The PDK used here is ASAP7 with modified .lib files: the timing, capacitance and power values were changed, while the .lef, .gds and wire RC files are unchanged. All results below are for the modified .lib, and differ from what the original PDK gives.

$ cat config.mk
export PLATFORM = asap7
export DESIGN_NAME = seq_divider
export DESIGN_NICKNAME = d
export VERILOG_FILES = /design/src/rtl/seq_div_pkg.sv /design/src/rtl/div_step.sv /design/src/rtl/seq_divider.sv
export SDC_FILE = /design/constraint.sdc
export NUM_CORES = 1
export LEC_CHECK = 0
export BC_NLDM_LIB_FILES = /design/modified/asap7sc7p5t_AO_RVT_FF_nldm_211120.lib /design/modified/asap7sc7p5t_INVBUF_RVT_FF_nldm_220122.lib /design/modified/asap7sc7p5t_OA_RVT_FF_nldm_211120.lib /design/modified/asap7sc7p5t_SIMPLE_RVT_FF_nldm_211120.lib /design/modified/asap7sc7p5t_SEQ_RVT_FF_nldm_220123.lib
export BUFFER_PORTS_ARGS = -buffer_cell BUFx2_ASAP7_75t_R
export CORE_MARGIN = 1.5
export CORE_UTILIZATION = 25
export CORNER = BC
export CTS_CLUSTER_SIZE = 16
export DETAILED_ROUTE_END_ITERATION = 12
export SYNTH_ARGS = -nofsm -noshare
export SYNTH_HDL_FRONTEND = slang
export SYNTH_SLANG_ARGS = --single-unit
$ cat constraint.sdc
# times in ps, capacitances in fF
create_clock -name clk -period 250 [get_ports clk]
set_input_delay 50 -clock clk [delete_from_list [all_inputs] [get_ports clk]]
set_output_delay 50 -clock clk [all_outputs]
set_load 5 [all_outputs]
$ cat src/rtl/seq_div_pkg.sv
// Shared types and defaults for the sequential restoring divider.
// Holds the FSM state encoding, default widths and the bit-counter width helper.
package seq_div_pkg;

  localparam int DEF_DW = 8;
  localparam int DEF_VW = 4;

  typedef enum logic [1:0] {
    ST_IDLE = 2'd0,
    ST_CALC = 2'd1,
    ST_DONE = 2'd2
  } state_t;

  // Enough bits to count DW iterations inclusive.
  function automatic int cnt_width(input int dw);
    return $clog2(dw + 1);
  endfunction

endpackage

$ cat src/rtl/div_step.sv
// One restoring-division step: shift the next dividend bit into the partial
// remainder, subtract the divisor when it fits, and emit the quotient bit.
module div_step
  import seq_div_pkg::*;
#(
  parameter int VW = DEF_VW
) (
  input  logic [VW-1:0] r_in,
  input  logic          n_bit,
  input  logic [VW-1:0] d,
  output logic [VW-1:0] r_out,
  output logic          q_bit
);

  logic [VW:0] shifted;

  // The remainder stays below the divisor, so the shifted value needs one extra bit.
  assign shifted = {r_in, n_bit};
  assign q_bit   = (shifted >= {1'b0, d});
  assign r_out   = VW'(q_bit ? (shifted - {1'b0, d}) : shifted);

endmodule

$ cat src/rtl/seq_divider.sv
// Iterative restoring divider, one quotient bit per clock, valid/ready on both sides.
// Optional macro SEQ_DIV_DBZ_EN: divide-by-zero short-cut with a dbz flag.
module seq_divider
  import seq_div_pkg::*;
#(
  parameter int DW = DEF_DW,
  parameter int VW = DEF_VW
) (
  input  logic          clk,
  input  logic          rst_n,
  input  logic          in_valid,
  output logic          in_ready,
  input  logic [DW-1:0] dividend,
  input  logic [VW-1:0] divisor,
  output logic          out_valid,
  input  logic          out_ready,
  output logic [DW-1:0] quotient,
  output logic [VW-1:0] remainder,
  output logic          dbz
);

  localparam int            CW   = cnt_width(DW);
  localparam logic [CW-1:0] LAST = CW'(DW - 1);

  state_t        state, state_next;
  logic [DW-1:0] dvd_q;
  logic [VW-1:0] dvs_q;
  logic [VW-1:0] r_q;
  logic [DW-1:0] q_acc;
  logic [CW-1:0] cnt;
  logic [VW-1:0] r_next;
  logic          q_bit;
  logic [DW-1:0] q_shift;
  logic          calc_done;

  div_step #(.VW(VW)) u_step (
    .r_in  (r_q),
    .n_bit (dvd_q[DW-1]),
    .d     (dvs_q),
    .r_out (r_next),
    .q_bit (q_bit)
  );

  assign q_shift   = (q_acc << 1) | DW'(q_bit);
  assign in_ready  = (state == ST_IDLE);
  assign out_valid = (state == ST_DONE);

`ifdef SEQ_DIV_DBZ_EN
  logic dbz_pend;
  logic dbz_q;

  // A zero divisor spends a single CALC cycle and then reports through dbz.
  assign calc_done = dbz_pend || (cnt == LAST);
  assign dbz       = dbz_q;
`else
  assign calc_done = (cnt == LAST);
  assign dbz       = 1'b0;
`endif

  // NOTE: sequential state uses non-blocking assignments so every register
  // samples the pre-edge values, independent of block ordering.
  always_ff @(posedge clk or negedge rst_n) begin
    if (!rst_n) state <= ST_IDLE;
    else        state <= state_next;
  end

  // NOTE: assigning the default first keeps this block purely combinational;
  // any path that left state_next unassigned would infer a latch.
  always_comb begin
    state_next = state;
    unique case (state)
      ST_IDLE: if (in_valid)  state_next = ST_CALC;
      ST_CALC: if (calc_done) state_next = ST_DONE;
      ST_DONE: if (out_ready) state_next = ST_IDLE;
      default:                state_next = ST_IDLE;
    endcase
  end

  // NOTE: the datapath registers are reset alongside the FSM because an abort
  // must return the visible outputs to zero at once, not on the next result.
  always_ff @(posedge clk or negedge rst_n) begin
    if (!rst_n) begin
      dvd_q     <= '0;
      dvs_q     <= '0;
      r_q       <= '0;
      q_acc     <= '0;
      cnt       <= '0;
      quotient  <= '0;
      remainder <= '0;
`ifdef SEQ_DIV_DBZ_EN
      dbz_pend  <= 1'b0;
      dbz_q     <= 1'b0;
`endif
    end else begin
      unique case (state)
        ST_IDLE: begin
          if (in_valid) begin
            dvd_q    <= dividend;
            dvs_q    <= divisor;
            r_q      <= '0;
            q_acc    <= '0;
            cnt      <= '0;
`ifdef SEQ_DIV_DBZ_EN
            dbz_pend <= (divisor == '0);
`endif
          end
        end
        ST_CALC: begin
          dvd_q <= dvd_q << 1;
          r_q   <= r_next;
          q_acc <= q_shift;
          cnt   <= cnt + CW'(1);
          if (calc_done) begin
            quotient  <= q_shift;
            remainder <= r_next;
`ifdef SEQ_DIV_DBZ_EN
            if (dbz_pend) begin
              quotient  <= '1;
              remainder <= '0;
              dbz_q     <= 1'b1;
            end
`endif
          end
        end
`ifdef SEQ_DIV_DBZ_EN
        ST_DONE: begin
          if (out_ready) dbz_q <= 1'b0;
        end
`endif
        default: ;
      endcase
    end
  end

endmodule

$ cat asap7_excerpts/config.mk
# Excerpt of asap7/config.mk
# A value set with ?= is a default, which the design's own settings replace.
export DONT_USE_CELLS          = *x1p*_ASAP7* *xp*_ASAP7*
export DONT_USE_CELLS          += SDF* ICG*
export IO_PLACER_H             ?= M4
export IO_PLACER_V             ?= M5
export MIN_ROUTING_LAYER       ?= M2
export MIN_CLK_ROUTING_LAYER   ?= M4
export MAX_ROUTING_LAYER       ?= M7
$ cat asap7_excerpts/tech.lef
# Excerpt of asap7/lef/asap7_tech_1x_201209.lef
LAYER M2
  TYPE ROUTING ;
  DIRECTION HORIZONTAL ;
  WIDTH 0.018 ;
  PITCH 0.045 0.036 ;
END M2
LAYER M3
  TYPE ROUTING ;
  DIRECTION VERTICAL ;
  PITCH 0.036 ;
  WIDTH 0.018 ;
END M3
LAYER M4
  TYPE ROUTING ;
  DIRECTION HORIZONTAL ;
  PITCH 0.048 ;
  WIDTH 0.024 ;
END M4
LAYER M5
  TYPE ROUTING ;
  DIRECTION VERTICAL ;
  PITCH 0.048 ;
  WIDTH 0.024 ;
END M5
LAYER M6
  TYPE ROUTING ;
  DIRECTION HORIZONTAL ;
  PITCH 0.064 ;
  WIDTH 0.032 ;
END M6
LAYER M7
  TYPE ROUTING ;
  DIRECTION VERTICAL ;
  PITCH 0.064 ;
  WIDTH 0.032 ;
  TYPE ROUTING ;
  DIRECTION VERTICAL ;
END M7
# Excerpt of asap7/lef/asap7sc7p5t_28_R_1x_220121a.lef
SITE asap7sc7p5t
  CLASS CORE ;
  SIZE 0.054 BY 0.270 ;
END asap7sc7p5t
$ cat asap7_excerpts/setRC.tcl
# Excerpt of asap7/setRC.tcl
# Resistance in kohm and capacitance in fF, per um of wire. Final timing uses extracted values instead.
set_layer_rc -layer M2 -resistance 4.62311E-02 -capacitance 1.84542E-01
set_layer_rc -layer M3 -resistance 3.63251E-02 -capacitance 1.53955E-01
set_layer_rc -layer M4 -resistance 2.03083E-02 -capacitance 1.89434E-01
set_layer_rc -layer M5 -resistance 1.93005E-02 -capacitance 1.71593E-01
set_layer_rc -layer M6 -resistance 1.18619E-02 -capacitance 1.76146E-01
set_layer_rc -layer M7 -resistance 1.25311E-02 -capacitance 1.47030E-01
set_wire_rc -signal -resistance 3.23151E-02 -capacitance 1.73323E-01
set_wire_rc -clock -resistance 5.13971E-02 -capacitance 1.44549E-01
$ cat asap7_excerpts/modified/cells.lib
/* modified .lib (not the original values) */
/* Excerpt of the modified library that the flow read. It holds, for a selection of cell families,
   the type with the most instances after synthesis of the first run. It also covers part of the
   worst setup path after layout of the first run. Delay tables are given for some arcs of that
   path, cut to the rows and columns near its slews and loads. Further tables are examples, with
   their first few index points only. Units and nominal conditions, the same in each file, are given
   once. Everything else is left out. */
/* /design/modified/asap7sc7p5t_AO_RVT_FF_nldm_211120.lib (modified) */
library (asap7sc7p5t_AO_RVT_FF_nldm_211120) {
  delay_model : table_lookup;
  capacitive_load_unit (1,ff);
  leakage_power_unit : "1pW";
  time_unit : "1ps";
  voltage_unit : "1V";
  input_threshold_pct_fall : 50;
  input_threshold_pct_rise : 50;
  nom_voltage : 0.77;
  output_threshold_pct_fall : 50;
  output_threshold_pct_rise : 50;
  slew_lower_threshold_pct_fall : 10;
  slew_lower_threshold_pct_rise : 10;
  slew_upper_threshold_pct_fall : 90;
  slew_upper_threshold_pct_rise : 90;
  lu_table_template (delay_template_7x7_x1) {
    variable_1 : input_net_transition;
    variable_2 : total_output_net_capacitance;
  }
  cell (AO21x1_ASAP7_75t_R) {
    area : 0.08748;
    leakage_power () {
      value : 141.066;
    }
    pin (Y) {
      direction : output;
      function : "(A1 * A2) + (B)";
      timing () {
        related_pin : "A1";
        timing_sense : positive_unate;
        timing_type : combinational;
        cell_rise (delay_template_7x7_x1) {
          index_1 ("5, 10");
          index_2 ("0.72, 1.44, 2.88");
          values ( \
            "10.5827, 12.535, 16.0319", \
            "11.3363, 13.2917, 16.7839" \
          );
        }
      }
    }
    pin (A1) {
      direction : input;
      capacitance : 0.644808;
    }
    pin (A2) {
      direction : input;
      capacitance : 0.65954;
    }
    pin (B) {
      direction : input;
      capacitance : 0.659842;
    }
  }
}
/* /design/modified/asap7sc7p5t_INVBUF_RVT_FF_nldm_220122.lib (modified) */
library (asap7sc7p5t_INVBUF_RVT_FF_nldm_211120) {
  lu_table_template (delay_template_7x7_x1) {
    variable_1 : input_net_transition;
    variable_2 : total_output_net_capacitance;
  }
  cell (BUFx2_ASAP7_75t_R) {
    area : 0.0729;
    leakage_power () {
      value : 213.967;
    }
    pin (Y) {
      direction : output;
      function : "A";
      timing () {
        related_pin : "A";
        timing_sense : positive_unate;
        timing_type : combinational;
        cell_fall (delay_template_7x7_x1) {
          index_1 ("20, 40, 80");
          index_2 ("1.44, 2.88, 5.76");
          values ( \
            "17.4323, 19.5642, 23.2016", \
            "21.9966, 24.2528, 28.0141", \
            "28.3527, 30.7852, 34.6501" \
          );
        }
      }
    }
    pin (A) {
      direction : input;
      capacitance : 0.542419;
    }
  }
  cell (INVx1_ASAP7_75t_R) {
    area : 0.04374;
    leakage_power () {
      value : 47.9458;
    }
    pin (Y) {
      direction : output;
      function : "!A";
      timing () {
        related_pin : "A";
        timing_sense : negative_unate;
        timing_type : combinational;
        cell_rise (delay_template_7x7_x1) {
          index_1 ("20, 40, 80");
          index_2 ("5.76, 11.52");
          values ( \
            "22.7308, 37.1632", \
            "29.3843, 44.0455", \
            "39.5552, 57.3058" \
          );
        }
      }
    }
    pin (A) {
      direction : input;
      capacitance : 0.656367;
    }
  }
}
/* /design/modified/asap7sc7p5t_OA_RVT_FF_nldm_211120.lib (modified) */
library (asap7sc7p5t_OA_RVT_FF_nldm_211120) {
  lu_table_template (delay_template_7x7_x1) {
    variable_1 : input_net_transition;
    variable_2 : total_output_net_capacitance;
  }
  power_lut_template (power_template_7x7_x1) {
    variable_1 : input_transition_time;
    variable_2 : total_output_net_capacitance;
  }
  cell (OA21x2_ASAP7_75t_R) {
    area : 0.10206;
    leakage_power () {
      value : 213.107;
    }
    pin (Y) {
      direction : output;
      function : "(A1 * B) + (A2 * B)";
      timing () {
        related_pin : "A1";
        timing_sense : positive_unate;
        timing_type : combinational;
        cell_rise (delay_template_7x7_x1) {
          index_1 ("5, 10");
          index_2 ("1.44, 2.88");
          values ( \
            "17.8315, 20.7166", \
            "19.4977, 22.3835" \
          );
        }
      }
      internal_power () {
        related_pin : "B";
        when : "(!A1 * A2)";
        rise_power (power_template_7x7_x1) {
          index_1 ("5, 10, 20");
          index_2 ("1.44, 2.88");
          values ( \
            "0.302907, 0.316925", \
            "0.294676, 0.307764", \
            "0.288041, 0.297406" \
          );
        }
      }
    }
    pin (A1) {
      direction : input;
      capacitance : 0.624541;
    }
    pin (A2) {
      direction : input;
      capacitance : 0.654975;
    }
    pin (B) {
      direction : input;
      capacitance : 0.642684;
    }
  }
}
/* /design/modified/asap7sc7p5t_SIMPLE_RVT_FF_nldm_211120.lib (modified) */
library (asap7sc7p5t_SIMPLE_RVT_FF_nldm_250407) {
  lu_table_template (delay_template_7x7) {
    variable_1 : input_net_transition;
    variable_2 : total_output_net_capacitance;
  }
  power_lut_template (power_template_7x7) {
    variable_1 : input_transition_time;
    variable_2 : total_output_net_capacitance;
  }
  cell (AND3x1_ASAP7_75t_R) {
    area : 0.08748;
    cell_leakage_power : 144.44;
    leakage_power () {
      value : 144.44;
    }
    pin (Y) {
      direction : output;
      function : "(A * B * C)";
      timing () {
        related_pin : "A";
        timing_sense : positive_unate;
        timing_type : combinational;
        cell_rise (delay_template_7x7) {
          index_1 ("5, 10");
          index_2 ("0.72, 1.44");
          values ( \
            "10.5827, 12.3027", \
            "11.4264, 13.1368" \
          );
        }
      }
    }
    pin (A) {
      direction : input;
      capacitance : 0.627189;
    }
    pin (B) {
      direction : input;
      capacitance : 0.587949;
    }
    pin (C) {
      direction : input;
      capacitance : 0.6196;
    }
  }
  cell (FAx1_ASAP7_75t_R) {
    area : 0.20412;
    cell_leakage_power : 244.322;
    leakage_power () {
      value : 244.322;
    }
    pin (CON) {
      direction : output;
      function : "(!A * !B) + (!A * !CI) + (!B * !CI)";
      timing () {
        related_pin : "A";
        timing_sense : negative_unate;
        timing_type : combinational;
        cell_rise (delay_template_7x7) {
          index_1 ("5, 10, 20");
          index_2 ("0.72, 1.44, 2.88");
          values ( \
            "11.3773, 14.4391, 20.4952", \
            "12.4743, 15.5463, 21.6204", \
            "14.481, 17.5529, 23.6423" \
          );
        }
      }
    }
    pin (SN) {
      direction : output;
      function : "(A * B * !CI) + (A * !B * CI) + (!A * B * CI) + (!A * !B * !CI)";
    }
    pin (A) {
      direction : input;
      capacitance : 1.77765;
    }
    pin (B) {
      direction : input;
      capacitance : 1.95052;
    }
    pin (CI) {
      direction : input;
      capacitance : 1.43662;
    }
  }
  cell (NAND2x1_ASAP7_75t_R) {
    area : 0.08748;
    cell_leakage_power : 105.883;
    leakage_power () {
      value : 105.883;
    }
    pin (Y) {
      direction : output;
      function : "(!A) + (!B)";
      timing () {
        related_pin : "A";
        timing_sense : negative_unate;
        timing_type : combinational;
        cell_rise (delay_template_7x7) {
          index_1 ("5, 10");
          index_2 ("0.72, 1.44, 2.88");
          values ( \
            "4.80806, 6.04946, 8.46257", \
            "5.82427, 7.07308, 9.50262" \
          );
        }
      }
      internal_power () {
        related_pin : "B";
        rise_power (power_template_7x7) {
          index_1 ("5, 10");
          index_2 ("0.72, 1.44, 2.88");
          values ( \
            "0.383308, 0.41908, 0.45181", \
            "0.3496, 0.380635, 0.416734" \
          );
        }
      }
    }
    pin (A) {
      direction : input;
      capacitance : 0.852394;
    }
    pin (B) {
      direction : input;
      capacitance : 0.853634;
    }
  }
  cell (NOR2x1_ASAP7_75t_R) {
    area : 0.08748;
    cell_leakage_power : 83.4887;
    leakage_power () {
      value : 83.4887;
    }
    pin (Y) {
      direction : output;
      function : "(!A * !B)";
      timing () {
        related_pin : "B";
        timing_sense : negative_unate;
        timing_type : combinational;
        cell_fall (delay_template_7x7) {
          index_1 ("40, 80, 160");
          index_2 ("1.44, 2.88");
          values ( \
            "16.2589, 22.4083", \
            "20.8778, 28.9616", \
            "27.0469, 37.6086" \
          );
        }
      }
    }
    pin (A) {
      direction : input;
      capacitance : 1.06765;
    }
    pin (B) {
      direction : input;
      capacitance : 1.08211;
    }
  }
  cell (OR3x1_ASAP7_75t_R) {
    area : 0.08748;
    cell_leakage_power : 165.271;
    leakage_power () {
      value : 165.271;
    }
    pin (Y) {
      direction : output;
      function : "(A) + (B) + (C)";
      timing () {
        related_pin : "A";
        timing_sense : positive_unate;
        timing_type : combinational;
        cell_rise (delay_template_7x7) {
          index_1 ("5, 10");
          index_2 ("0.72, 1.44");
          values ( \
            "9.18669, 11.1008", \
            "10.4808, 12.3974" \
          );
        }
      }
    }
    pin (A) {
      direction : input;
      capacitance : 0.607936;
    }
    pin (B) {
      direction : input;
      capacitance : 0.570264;
    }
    pin (C) {
      direction : input;
      capacitance : 0.601029;
    }
  }
  cell (TIEHIx1_ASAP7_75t_R) {
    area : 0.04374;
    cell_leakage_power : 1.04646;
    leakage_power () {
      value : 1.04646;
    }
    pin (H) {
      direction : output;
      function : "1";
    }
  }
  cell (XOR2x2_ASAP7_75t_R) {
    area : 0.16038;
    cell_leakage_power : 282.319;
    leakage_power () {
      value : 282.319;
    }
    pin (Y) {
      direction : output;
      function : "(A * !B) + (!A * B)";
      timing () {
        related_pin : "A";
        timing_sense : non_unate;
        timing_type : combinational;
        cell_rise (delay_template_7x7) {
          index_1 ("5, 10, 20");
          index_2 ("1.44, 2.88, 5.76");
          values ( \
            "18.542, 20.6172, 24.1497", \
            "19.7198, 21.7983, 25.3302", \
            "21.7682, 23.8484, 27.3825" \
          );
        }
      }
    }
    pin (A) {
      direction : input;
      capacitance : 1.03566;
    }
    pin (B) {
      direction : input;
      capacitance : 1.12501;
    }
  }
}
/* /design/modified/asap7sc7p5t_SEQ_RVT_FF_nldm_220123.lib (modified) */
library (asap7sc7p5t_SEQ_RVT_FF_nldm_220123) {
  lu_table_template (delay_template_7x7) {
    variable_1 : input_net_transition;
    variable_2 : total_output_net_capacitance;
  }
  power_lut_template (passive_power_template_7x1) {
    variable_1 : input_transition_time;
  }
  cell (DFFASRHQNx1_ASAP7_75t_R) {
    area : 0.37908;
    leakage_power () {
      value : 286.006;
    }
    pin (QN) {
      direction : output;
      function : "IQN";
      timing () {
        related_pin : "CLK";
        timing_sense : non_unate;
        timing_type : rising_edge;
        cell_fall (delay_template_7x7) {
          index_1 ("5, 10, 20, 40");
          index_2 ("2.88, 5.76, 11.52");
          values ( \
            "28.9891, 34.9617, 44.5939", \
            "29.9426, 35.9134, 45.5453", \
            "31.6814, 37.6526, 47.2828", \
            "34.2468, 40.2227, 49.8588" \
          );
        }
      }
    }
    pin (CLK) {
      direction : input;
      capacitance : 0.49812;
      internal_power () {
        when : "(!D * !RESETN * !SETN * !QN)";
        rise_power (passive_power_template_7x1) {
          index_1 ("5, 10, 20");
          values ( \
            "0.30105, 0.296694, 0.292475" \
          );
        }
      }
    }
    pin (D) {
      direction : input;
      capacitance : 0.617195;
    }
    pin (RESETN) {
      direction : input;
      capacitance : 0.79488;
    }
    pin (SETN) {
      direction : input;
      capacitance : 1.15282;
    }
    ff (IQN,IQNN) {
      clear : "!SETN";
      clocked_on : "CLK";
      next_state : "!D";
      preset : "!RESETN";
    }
  }
}
The following results are with the modified .lib, not the original.
; ---- Yosys cells after proc, flatten, opt, wreduce, memory -nomap -nowiden
; Index checks and enable logic that the tools add are counted.
[classes]
n_lt_le_gt_ge = 1
muxes = 12
addsub = 2
eq_ne = 6
n_reduce_logical = 6
bitwise_logic = 1
[op_table]
columns = cell, count
row1 = 4-bit one-hot mux with 2 select lines, 2
row2 = 8-bit one-hot mux with 2 select lines, 1
row3 = 7-bit one-hot mux with 2 select lines, 1
row4 = 4-bit 2-to-1 mux, 2
row5 = 8-bit 2-to-1 mux, 1
row6 = 8-bit by 1-bit OR with 8-bit output, 1
row7 = 7-bit 2-to-1 mux, 1
row8 = 2-bit 2-to-1 mux, 3
row9 = 2-bit one-hot mux with 3 select lines, 1
row10 = 2-bit AND reduction, 3
row11 = 5-bit by 4-bit >= comparator with 1-bit output, 1
row12 = 4-bit by 1-bit adder with 4-bit output (second input constant), 1
row13 = 4-bit by 3-bit equality test with 1-bit output (second input constant), 1
row14 = 2-bit inequality test (second input constant), 2
row15 = 4-bit subtractor, 1
row16 = 3-bit AND reduction, 1
row17 = 2-bit by 1-bit equality test with 1-bit output (second input constant), 1
row18 = 2-bit equality test (second input constant), 1
row19 = 2-bit zero test, 1
row20 = 2-bit by 1-bit inequality test with 1-bit output (second input constant), 1
row21 = 2-bit nonzero test, 1
[word_totals]
output_inout_bits = 15
ff_bits = 41
inputBits = 16
wordCells = 36

; ---- Longest topological paths before layout
; Gate-level depths: netlist of the first run.
[depth]
ltp_word = 3
depth_mapped = 7
ltp_nobuf = 7

; ---- Modules after synthesis
; A second synthesis of the first run with hierarchy kept.
[hier_totals]
hier_cells = 205
hier_area_um2 = 30.195
[modules_own_cells]
columns = mod, cells_each, seq_area_each_um2, area_each_um2, n_inst
row1 = seq_divider, 175, 15.542, 27.221, 1
row2 = div_step, 30, 0.000, 2.974, 1

; ---- Worst setup path after synthesis of the first run
; OpenSTA, ideal clock, no wires.
[synth_path]
path_kind = reg2reg
start = reg dvs_q[1]
end = reg r_q[0]
t_required_ps = 240.9
arrival_time_ps = 156.1
n_path_buf = 0
stages_incl_launch_ff = 7
slack_ps = 84.8
setup_time_ps = 9.1
synth_period_minus_slack_ps = 165.2
cell_sequence = DFFASRHQNx1 > INVx1 > OA211x2 > OA211x2 > OR3x1 > XOR2x2 > AO32x2
[synth_between]
elab_chain_len = 3
[synth_rtl]
columns = item, line_no
row1 = "start, declared", seq_divider.sv:27  ; logic [VW-1:0] dvs_q;
row2 = "start signal, assigned", seq_divider.sv:99  ; dvs_q <= divisor;
row3 = 5-bit by 4-bit >= comparator with 1-bit output, div_step.sv:19  ; assign q_bit = (shifted >= {1'b0, d});
row4 = 4-bit 2-to-1 mux, div_step.sv:20  ; assign r_out = VW'(q_bit ? (shifted - {1'b0, d}) : shifted);
row5 = 4-bit one-hot mux with 2 select lines, seq_divider.sv:95  ; unique case (state)
row6 = "end signal, assigned", seq_divider.sv:110  ; r_q <= r_next;
row7 = "end, declared", seq_divider.sv:28  ; logic [VW-1:0] r_q;
; No other way between the ends.
; A chain may end at the register's enable or synchronous reset.

; ---- Worst setup path after layout of the first run
[layout_path]
start = reg state[0]
end = out out_valid
[layout_between]
elab_chain_len = 1
[layout_rtl]
columns = item, line_no
row1 = "start, declared", seq_divider.sv:25  ; state_t state, state_next;
row2 = "start signal, assigned", seq_divider.sv:64  ; else state <= state_next;
row3 = 2-bit equality test, seq_divider.sv:46  ; assign out_valid = (state == ST_DONE);
row4 = "end, declared", seq_divider.sv:15  ; output logic out_valid,
; No other way between the ends.

; ---- Use of the excerpt's cells after synthesis of the first run
[synth_cell_usage]
columns = lib_cell, count, area_um2
row1 = DFFASRHQNx1, 41, 15.542
row2 = INVx1, 25, 1.094
row3 = NAND2x1, 17, 1.487
row4 = OA21x2, 12, 1.225
row5 = AO21x1, 12, 1.050
row6 = NOR2x1, 8, 0.700
row7 = BUFx2, 8, 0.583
row8 = AND3x1, 7, 0.612
row9 = OR3x1, 4, 0.350
row10 = XOR2x2, 2, 0.321
row11 = FAx1, 1, 0.204
row12 = TIEHIx1, 1, 0.044
row13 = types not in the excerpt (16), 54, 6.342
row14 = all cells, 192, 29.554

; ---- Slew, load and delay along the final worst setup path of the first run
; With extracted wires. A load is pins plus wire; the timer also models wire resistance, so a delay can differ from the table's value at that load.
[layout_path_start]
path_kind = reg2out
launch_clk_at_ps = 40.4
[layout_arcs]
columns = lib_cell, pins, edges, wire_delay_in_ps, in_slew_ps, fanout, load_fF, cell_delay_ps, t_out_ps
row1 = DFFASRHQNx1, CLK->QN, rise->fall, 0.0, 18.9, 5, 3.82, 33.3, 73.6
row2 = INVx1, A->Y, fall->rise, 0.2, 20.4, 11, 9.19, 31.1, 105.0
row3 = NOR2x1, B->Y, rise->fall, 0.8, 57.1, 2, 1.90, 20.4, 126.1
row4 = BUFx2, A->Y, fall->fall, 0.2, 25.0, 1, 5.14, 23.3, 149.7
[layout_capture]
arrival_time_ps = 150.2
t_required_ps = 200.0
slack_ps = 49.8

The following results are with the modified .lib, not the original.
==> results.cfg, run 1 <==
[status]
status = finished clean

[floorplan]
chipHeight_um = 13.9
start_util_pct = 25.9
io_pins = 31
die_width_um = 13.9
dieArea_um2 = 192
core_area_um2 = 114
rows = 39

[route]
wl_per_cell_um = 1.57
first_pass_iters = 3
viasPerCell = 5.54
wl_m4_um = 33
wl_m3_um = 243
drt-m2-wl_um = 225
drc = 0
vias = 1874
ant_nets = 0
drt_iter0_markers = 47
routed_wl_um = 529
highest_layer = M5

[final_layout]
layout_common_cells = 41 x DFFASRHQNx1, 41 x TIEHIx1, 29 x BUFx2, 25 x INVx1, 17 x NAND2x1
antenna-diode-count = 0
layout-drive-gt1-share_pct = 28.8
finalInstanceArea_um2 = 36.0
fill_cells = 567
nNetsFinal = 276
syn_to_final_growth_pct = 22.0

[setup_path]
slowest_delay_ps = 33
crit_arrival_ps = 150
start_kind = flip-flop
required_ps = 200
path_buf_inv = 2
crit_type = flip-flop to primary output
crit_chain = INVx1, NOR2x1, BUFx2
cp_slowest_cell = DFFASRHQNx1
endpoint_kind = primary output
cp_top_family = buffers and inverters
critPathMaxFanout = 11

[grt]
overflow = 0
grt_pass1_vias = 1809
grt_pass1_wl_um = 871
grt_max_degree = 42
grtUsageTotal_pct = 3.42

[sta]
setup_viol_count_final = 0
whs_ps = 22.7
max_slew_margin_pct = 59.8
worstMarginPinSlew_ps = 129
fin_crit_ps = 200
fin_crit_sh_pct = 80.1
clock_skew_ps = 2.29
slew_viol_final = 0
rsz0062_at_grt = no
fmax_mhz = 5000
hold_viol_final = 0
finalSetupTns_ps = 0

[yosys]
ys_seq_area_share_pct = 52.6
avgSynthCellArea_um2 = 0.154
synth_cells = 192
synth_cell_types = 28
ys.warnings.count = 1
syn_area_um2 = 29.6
synth-seq-cells = 41

[clocking]
cts_sinks = 41
cts_resized = 0
ctsHoldBuffers = 0
cts_setup_buffers = 0
clk_path_buf_depth = 2
htreeDepth = 2
clkTransAtPathRegs_ps = 19
root_buffer = BUFx4
cts_tree = built
cts_buffers = 5
insertion_delay_ps = 41

[placed_design]
numPortBuffers = 29
hpwl_um = 393
gp_congestion = 0.534
place_area_um2 = 35.0

[power]
power.density_nw_per_um2 = 40900
ir_drop_mv = 6.89
leakage_nw = 26.6

[worst_hold_path]
min_path_type = input pin to flip-flop

[run]
max_cap_violations = 0
[kinds of logic (layout without fill, tap and decap cells)]
logic type	after synthesis	in the layout	share of synthesized area, %
other cells	2	42	0.296
buf+inv	38	66	6.96
xor+xnor	4	4	2.22
fa+ha+maj	1	1	0.691
simple gates	43	43	12.7
flops	41	41	52.6
compound gates	63	63	24.5
[flip-flops by register name, summed over array words and instances (netlist names)]
register / cells
remainder: 4
dvd_q: 8
r_q: 4
dvs_q: 4
state: 2
q_acc: 7
quotient: 8
cnt: 4
[area by class of cell]
cell class | instances | area (µm²) | area share (%)
well taps | 78 | 2.27 | 6.31
inverters | 27 | 1.21 | 3.36
tie cells | 42 | 1.84 | 5.10
clock inverters | 3 | 0.510 | 1.42
multi-input cells | 111 | 11.9 | 32.9
flip-flops and latches | 41 | 15.5 | 43.1
clock buffers | 5 | 0.510 | 1.42
repair buffers | 31 | 2.29 | 6.35
[path summary, 6_finish.rpt]
kind,start,endpoint,slack [ps],cells after the start
max in group asynchronous,rst_n,remainder[3],186,1
min,divisor[3],dvs_q[3],23,2
max,state[0],out_valid,50,3
max reg2reg,state[0],dvd_q[6],70,4
min reg2reg,dvd_q[3],dvd_q[3],25,1
min in group asynchronous,rst_n,dvd_q[3],42,1
[power by group]
part / switching, W / total, W / internal [W]
Sequential: 0.000112 / 0.000490 / 0.000378
Combinational: 0.000380 / 0.000832 / 0.000452
Clock: 0.0000935 / 0.000151 / 0.0000570
Total: 0.000585 / 0.00147 / 0.000887
[stage by stage]
step | total power, W | util [%] | cells | setup WS [ps]
after global placement | 0.00133 | 30.6 | 330 | 74.2
final | 0.00147 | 31.5 | 338 | 49.8
after floorplan | 0.00123 | - | 232 | 84.8
after CTS | 0.00148 | 31.5 | 338 | 46.7
after detailed placement | 0.00133 | 30.6 | 330 | 74.3
after global routing | 0.00153 | 31.5 | 338 | 42.0
[cells in the mapped netlist (all sizes together)]
master     count  area share (%)
OR3            4             1.2
TIEHI          1            0.15
BUF           11             2.9
AO32           5             2.0
OAI22          7             3.5
OA21          12             4.1
AND3           7             2.1
NOR2           8             2.4
AOI21          9             3.6
INV           27             4.1
FA             1            0.69
XNOR2          2             1.1
AO21          12             3.6
AOI22          2            0.99
NAND2         17             5.0
XOR2           2             1.1
AO22           3             1.3
TIELO          1            0.15
DFFASRHQN     41              53
OR2            2            0.59
OAI21          2            0.79
OA211         10             3.9
OA31           1            0.74
AND2           5             1.5
[layer usage]
metal  up-vias  GRT usage (%)
M7           -              0
M6           0              0
M5           0           1.42
M4          23           1.08
M3          87           6.40
M2        1033           7.94
M1         731              -
No activity file was read; power rests on OpenSTA's default activity.
==> run 2, diff against run 1 <==
- clock period: 250 -> 180 ps (I/O delays scaled with it)
The following results are with the modified .lib, not the original.
==> run 2 against run 1 <==
Net effect: wire length grew 2.5%; critical path depth increased by 1; power up 40%; register-to-register slack worse by 55 ps; worst setup slack worse by 40 ps; clock power increased by 24%; first-iteration DRC count up 74%; count of clock-buffer cells in the layout grew 1; non-clock buffer count up 7; final cell count rose by 1.8%; via count rose by 4.9%; critical path type unchanged; critical endpoint unchanged; largest power group unchanged.
==> results.cfg, run 2 (synthesized netlist as in run 1, its figures left out) <==
[power]
seqPwrFrac_pct = 32.4
switchingPower_w = 0.000808
pwr-share-comb_pct = 58.5
internal_power_w = 0.00125
ir_drop_mv = 12.0
sw_frac_of_total_pct = 39.2
p_clk_share_pct = 9.1
power.density_nw_per_um2 = 56600
leakage_nw = 28.2

[sta]
setup_viol_count_final = 0
clock_skew_ps = 2.16
rsz0062_at_grt = no
fin_crit_sh_pct = 94.6
worstMarginPinSlew_ps = 135
max_slew_margin_pct = 57.9
fmax_mhz = 5870
finalSetupTns_ps = 0
slew_viol_final = 0
whs_ps = 10.6
hold_viol_final = 0
fin_crit_ps = 170

[final_layout]
fill_cells = 570
nNetsFinal = 283
syn_to_final_growth_pct = 23.1
layout-drive-gt1-share_pct = 30.8
layout_common_cells = 41 x DFFASRHQNx1, 41 x TIEHIx1, 28 x BUFx2, 24 x INVx1, 17 x NAND2x1
multi_input_comb_area_um2 = 11.9
reg.largest.list = dvd_q: 8 flops, quotient: 8 flops, q_acc: 7 flops
register_area_um2 = 15.5
antenna-diode-count = 0

[route]
viasPerCell = 5.72
drt-m2-wl_um = 212
routed_wl_um = 542
vias = 1966
first_pass_iters = 4
wl_m3_um = 257
wl_m4_um = 47
ant_nets = 0
drt_iter0_markers = 82
drc = 0
wl_per_cell_um = 1.58

[clocking]
insertion_delay_ps = 40
htreeDepth = 2
cts_sinks = 41
clkTransAtPathRegs_ps = 17
clk_path_buf_depth = 2
root_buffer = BUFx4
cts_tree = built
cts_buffers = 5

[grt]
grt_max_degree = 42
grt_pass1_vias = 1846
grt_pass1_wl_um = 901
overflow = 0
grtUsageTotal_pct = 3.57

[worst_hold_path]
min_path_type = input pin to flip-flop

[floorplan]
dieArea_um2 = 192
start_util_pct = 25.9
die_width_um = 13.9
core_area_um2 = 114
rows = 39
chipHeight_um = 13.9
io_pins = 31

[placed_design]
gp_congestion = 0.566
numPortBuffers = 29
hpwl_um = 411

[setup_path]
critPathMaxFanout = 8
crit_type = flip-flop to primary output
crit_arrival_ps = 134
endpoint_kind = primary output
required_ps = 144
start_kind = flip-flop

[run]
max_cap_violations = 0

[status]
status = finished clean
-- run 2: cell types whose count changed in the layout (fill, tap and decap cells not counted) --
cell          previous run  this run
INVx1                   25        24
BUFx2                   29        28
BUFx4f                   0         1
INVx5                    1         0
CKINVDCx5p33             1         0
INVx2                    2         3
BUFx3                    2        10
-- run 2: metal layers --
metal	vias to the layer above	share of wire [%]	GRT usage, %
M1	743	-	-
M2	1096	39	8.09
M3	100	47	6.63
M4	25	8.7	1.54
M5	2	4.6	1.31
M6	0	0	0
M7	-	0	0
-- run 2: final cells by class --
cell class,instances,share of cell area (%)
Tie cell,42,5.05
Inverter,27,3.37
Timing Repair Buffer,38,8.02
Clock buffer,6,1.72
Clock inverter,1,0.240
Multi-Input combinational cell,111,32.6
Sequential cell,41,42.7
Tap cell,78,6.25
-- run 2: worst paths after layout --
kind                                endpoint       start  slack (ps)  depth (start not counted)
worst min register to register      dvd_q[6]    dvd_q[6]          25                          1
worst min-delay path                dvs_q[1]  divisor[1]          11                          2
worst max register to register        r_q[0]    dvs_q[0]          14                          6
min in group asynchronous           dvd_q[3]       rst_n          25                          1
max in group asynchronous       remainder[2]       rst_n         127                          1
worst max-delay path               out_valid    state[0]          10                          4
-- run 2: power groups by stage --
stage | logic, W | clock network, W | registers (W)
floorplan | 0.00105 | 0 | 0.000658
global placement | 0.00119 | 0 | 0.000677
detailed placement | 0.00120 | 0 | 0.000678
CTS | 0.00121 | 0.000192 | 0.000669
global route | 0.00126 | 0.000201 | 0.000679
finish | 0.00120 | 0.000187 | 0.000668
-- run 2: repair_timing --
item / in CTS / in global routing
setup buffers: 1 / 0
setup endpoints to repair: 1 / 1
resized for setup: 1 / 1
hold buffers: 0 / 0
pin swaps: 0 / 0
-- run 2: stage by stage --
stage	worst slack, ps	area [µm²]	instances	total power (W)	util [%]
floorplan	14.8	31.3	232	0.00171	-
global placement	18.3	35.5	336	0.00187	31.1
detailed placement	16.1	35.5	336	0.00188	31.1
CTS	5.09	36.4	344	0.00207	31.8
global route	2.03	36.4	344	0.00214	31.8
finish	9.74	36.4	344	0.00206	31.8
-- run 2: worst max-delay path: stages (launching register included) --
cell and delay, ps:
DFFASRHQNx1 30, INVx2 11, BUFx3 18, NOR2x1 14
BUFx3 21
==> run 3, diff against run 2 <==
==> constraint.sdc (replaced) <==
# times in ps, capacitances in fF
create_clock -name clk -period 180 [get_ports clk]
set_input_delay 18 -clock clk [delete_from_list [all_inputs] [get_ports clk]]
set_output_delay 18 -clock clk [all_outputs]
set_load 5 [all_outputs]
The following results are with the modified .lib, not the original.
==> run 3 against run 2 <==
Net effect: hold slack lost 6.8 ps; clock skew grew 1.0 ps; count of clock-buffer cells in the layout is the same; critical path type is now flip-flop to flip-flop.
==> results.cfg, run 3 (synthesized netlist as in run 1, its figures left out) <==
[floorplan]
rows = 39
io_pins = 31
start_util_pct = 25.9
die_width_um = 13.9
core_area_um2 = 114
chipHeight_um = 13.9
dieArea_um2 = 192

[final_layout]
syn_to_final_growth_pct = 24.7
nNetsFinal = 290
reg.largest.list = dvd_q: 8 flops, quotient: 8 flops, q_acc: 7 flops
antenna-diode-count = 0
layout-drive-gt1-share_pct = 32.5
layout_common_cells = 41 x DFFASRHQNx1, 41 x TIEHIx1, 37 x BUFx2, 25 x INVx1, 17 x NAND2x1

[setup_path]
endpoint_kind = flip-flop
path_buf_inv = 1
cp_slowest_cell = DFFASRHQNx1
start_kind = flip-flop
crit_chain = INVx2, OA211x2, OA211x2, OR3x1, XOR2x2, AO32x2
crit_type = flip-flop to flip-flop
critPathMaxFanout = 4
path_common_cell = OA211x2
crit_arrival_ps = 196
cp_top_family = compound AO/OA/AOI/OAI gates
reg2reg_slack_ps = 14
required_ps = 211
slowest_delay_ps = 31

[placed_design]
numPortBuffers = 29
hpwl_um = 413
gp_congestion = 0.563
post-place-ws_ps = 16.4

[sta]
fin_crit_ps = 166
finalSetupTns_ps = 0
worst_slack_ps = 14.3
fin_crit_sh_pct = 92.1
hold_viol_final = 0
setup_viol_count_final = 0
slew_viol_final = 0
rsz0062_at_grt = no
fmax_mhz = 6030
worstMarginPinSlew_ps = 131
clock_skew_ps = 3.19
max_slew_margin_pct = 59.1

[grt]
grtUsageTotal_pct = 3.53
overflow = 0
grt_max_degree = 42
grt_pass1_wl_um = 901
grt_pass1_vias = 1876

[route]
drc = 0
drt-m2-wl_um = 214
wl_m4_um = 41
wl_per_cell_um = 1.54
routed_wl_um = 541
viasPerCell = 5.59
vias = 1969
ant_nets = 0
drt_iter0_markers = 41
first_pass_iters = 4
wl_m3_um = 267

[clocking]
insertion_delay_ps = 41
clk_path_buf_depth = 2
cts_tree = built
cts_sinks = 41
cts_resized = 0
root_buffer = BUFx4
cts_buffers = 5
htreeDepth = 2
clkTransAtPathRegs_ps = 16

[worst_hold_path]
min_path_type = input pin to flip-flop

[run]
max_cap_violations = 0

[power]
leakage_nw = 28.9
power.density_nw_per_um2 = 55600
ir_drop_mv = 10.8

[status]
status = finished clean
[run 3: metal layers]
layer / global-route usage, % / part of all wire (%) / vias to the layer above
M1: - / - / 759
M2: 7.88 / 40 / 1107
M3: 6.94 / 49 / 83
M4: 1.42 / 7.6 / 20
M5: 1.06 / 3.3 / 0
M6: 0 / 0 / 0
M7: 0 / 0 / -
[run 3: power breakdown]
part           switching, W  total [W]  leakage [nW]  internal, W
registers          0.000139   0.000665          7.11     0.000526
clock network      0.000110   0.000180          1.14    0.0000703
logic              0.000552    0.00120          20.6     0.000651
total              0.000801    0.00205          28.9      0.00125
[run 3: final timing paths]
kind                            start      endpoint  depth (start not counted)
setup / recovery             dvs_q[0]        r_q[0]                          6
hold / removal             divisor[1]      dvs_q[1]                          3
setup reg to reg             dvs_q[0]        r_q[0]                          6
hold reg to reg              dvd_q[5]      dvd_q[5]                          1
max in group asynchronous       rst_n  remainder[2]                          1
min in group asynchronous       rst_n      dvd_q[3]                          1
[run 3: final cells by class]
cell class | instances | area [µm²]
fillers | 587 | 77.4
flip-flops and latches | 41 | 15.5
multi-input cells | 111 | 11.9
repair buffers | 45 | 3.41
well taps | 78 | 2.27
tie cells | 42 | 1.84
inverters | 27 | 1.21
clock buffers | 6 | 0.583
clock inverters | 2 | 0.117
[run 3: per-stage QoR]
| step | cell area, µm² | power (W) | utilization (%) | hold slack, ps | std cells |
|---|---|---|---|---|---|
| after detailed placement | 35.6 | 0.00188 | 31.2 | 25.2 | 337 |
| after global placement | 35.6 | 0.00187 | 31.2 | 24.9 | 337 |
| final | 36.8 | 0.00205 | 32.2 | 3.79 | 352 |
| after floorplan | 31.3 | 0.00171 | - | 7.52 | 232 |
| after CTS | 36.8 | 0.00207 | 32.2 | 3.37 | 352 |
| after global routing | 36.8 | 0.00213 | 32.2 | 2.20 | 352 |
[run 3: tightest hold or removal path, cell delays in order]
cell	delay, ps
BUFx2	10
BUFx2	11
AO21x1	12
[run 3: what timing repair did]
item	4_1_cts	5_1_grt
hold buffers	7	0
setup buffers	0	0
endpoints found under the hold margin	6	0
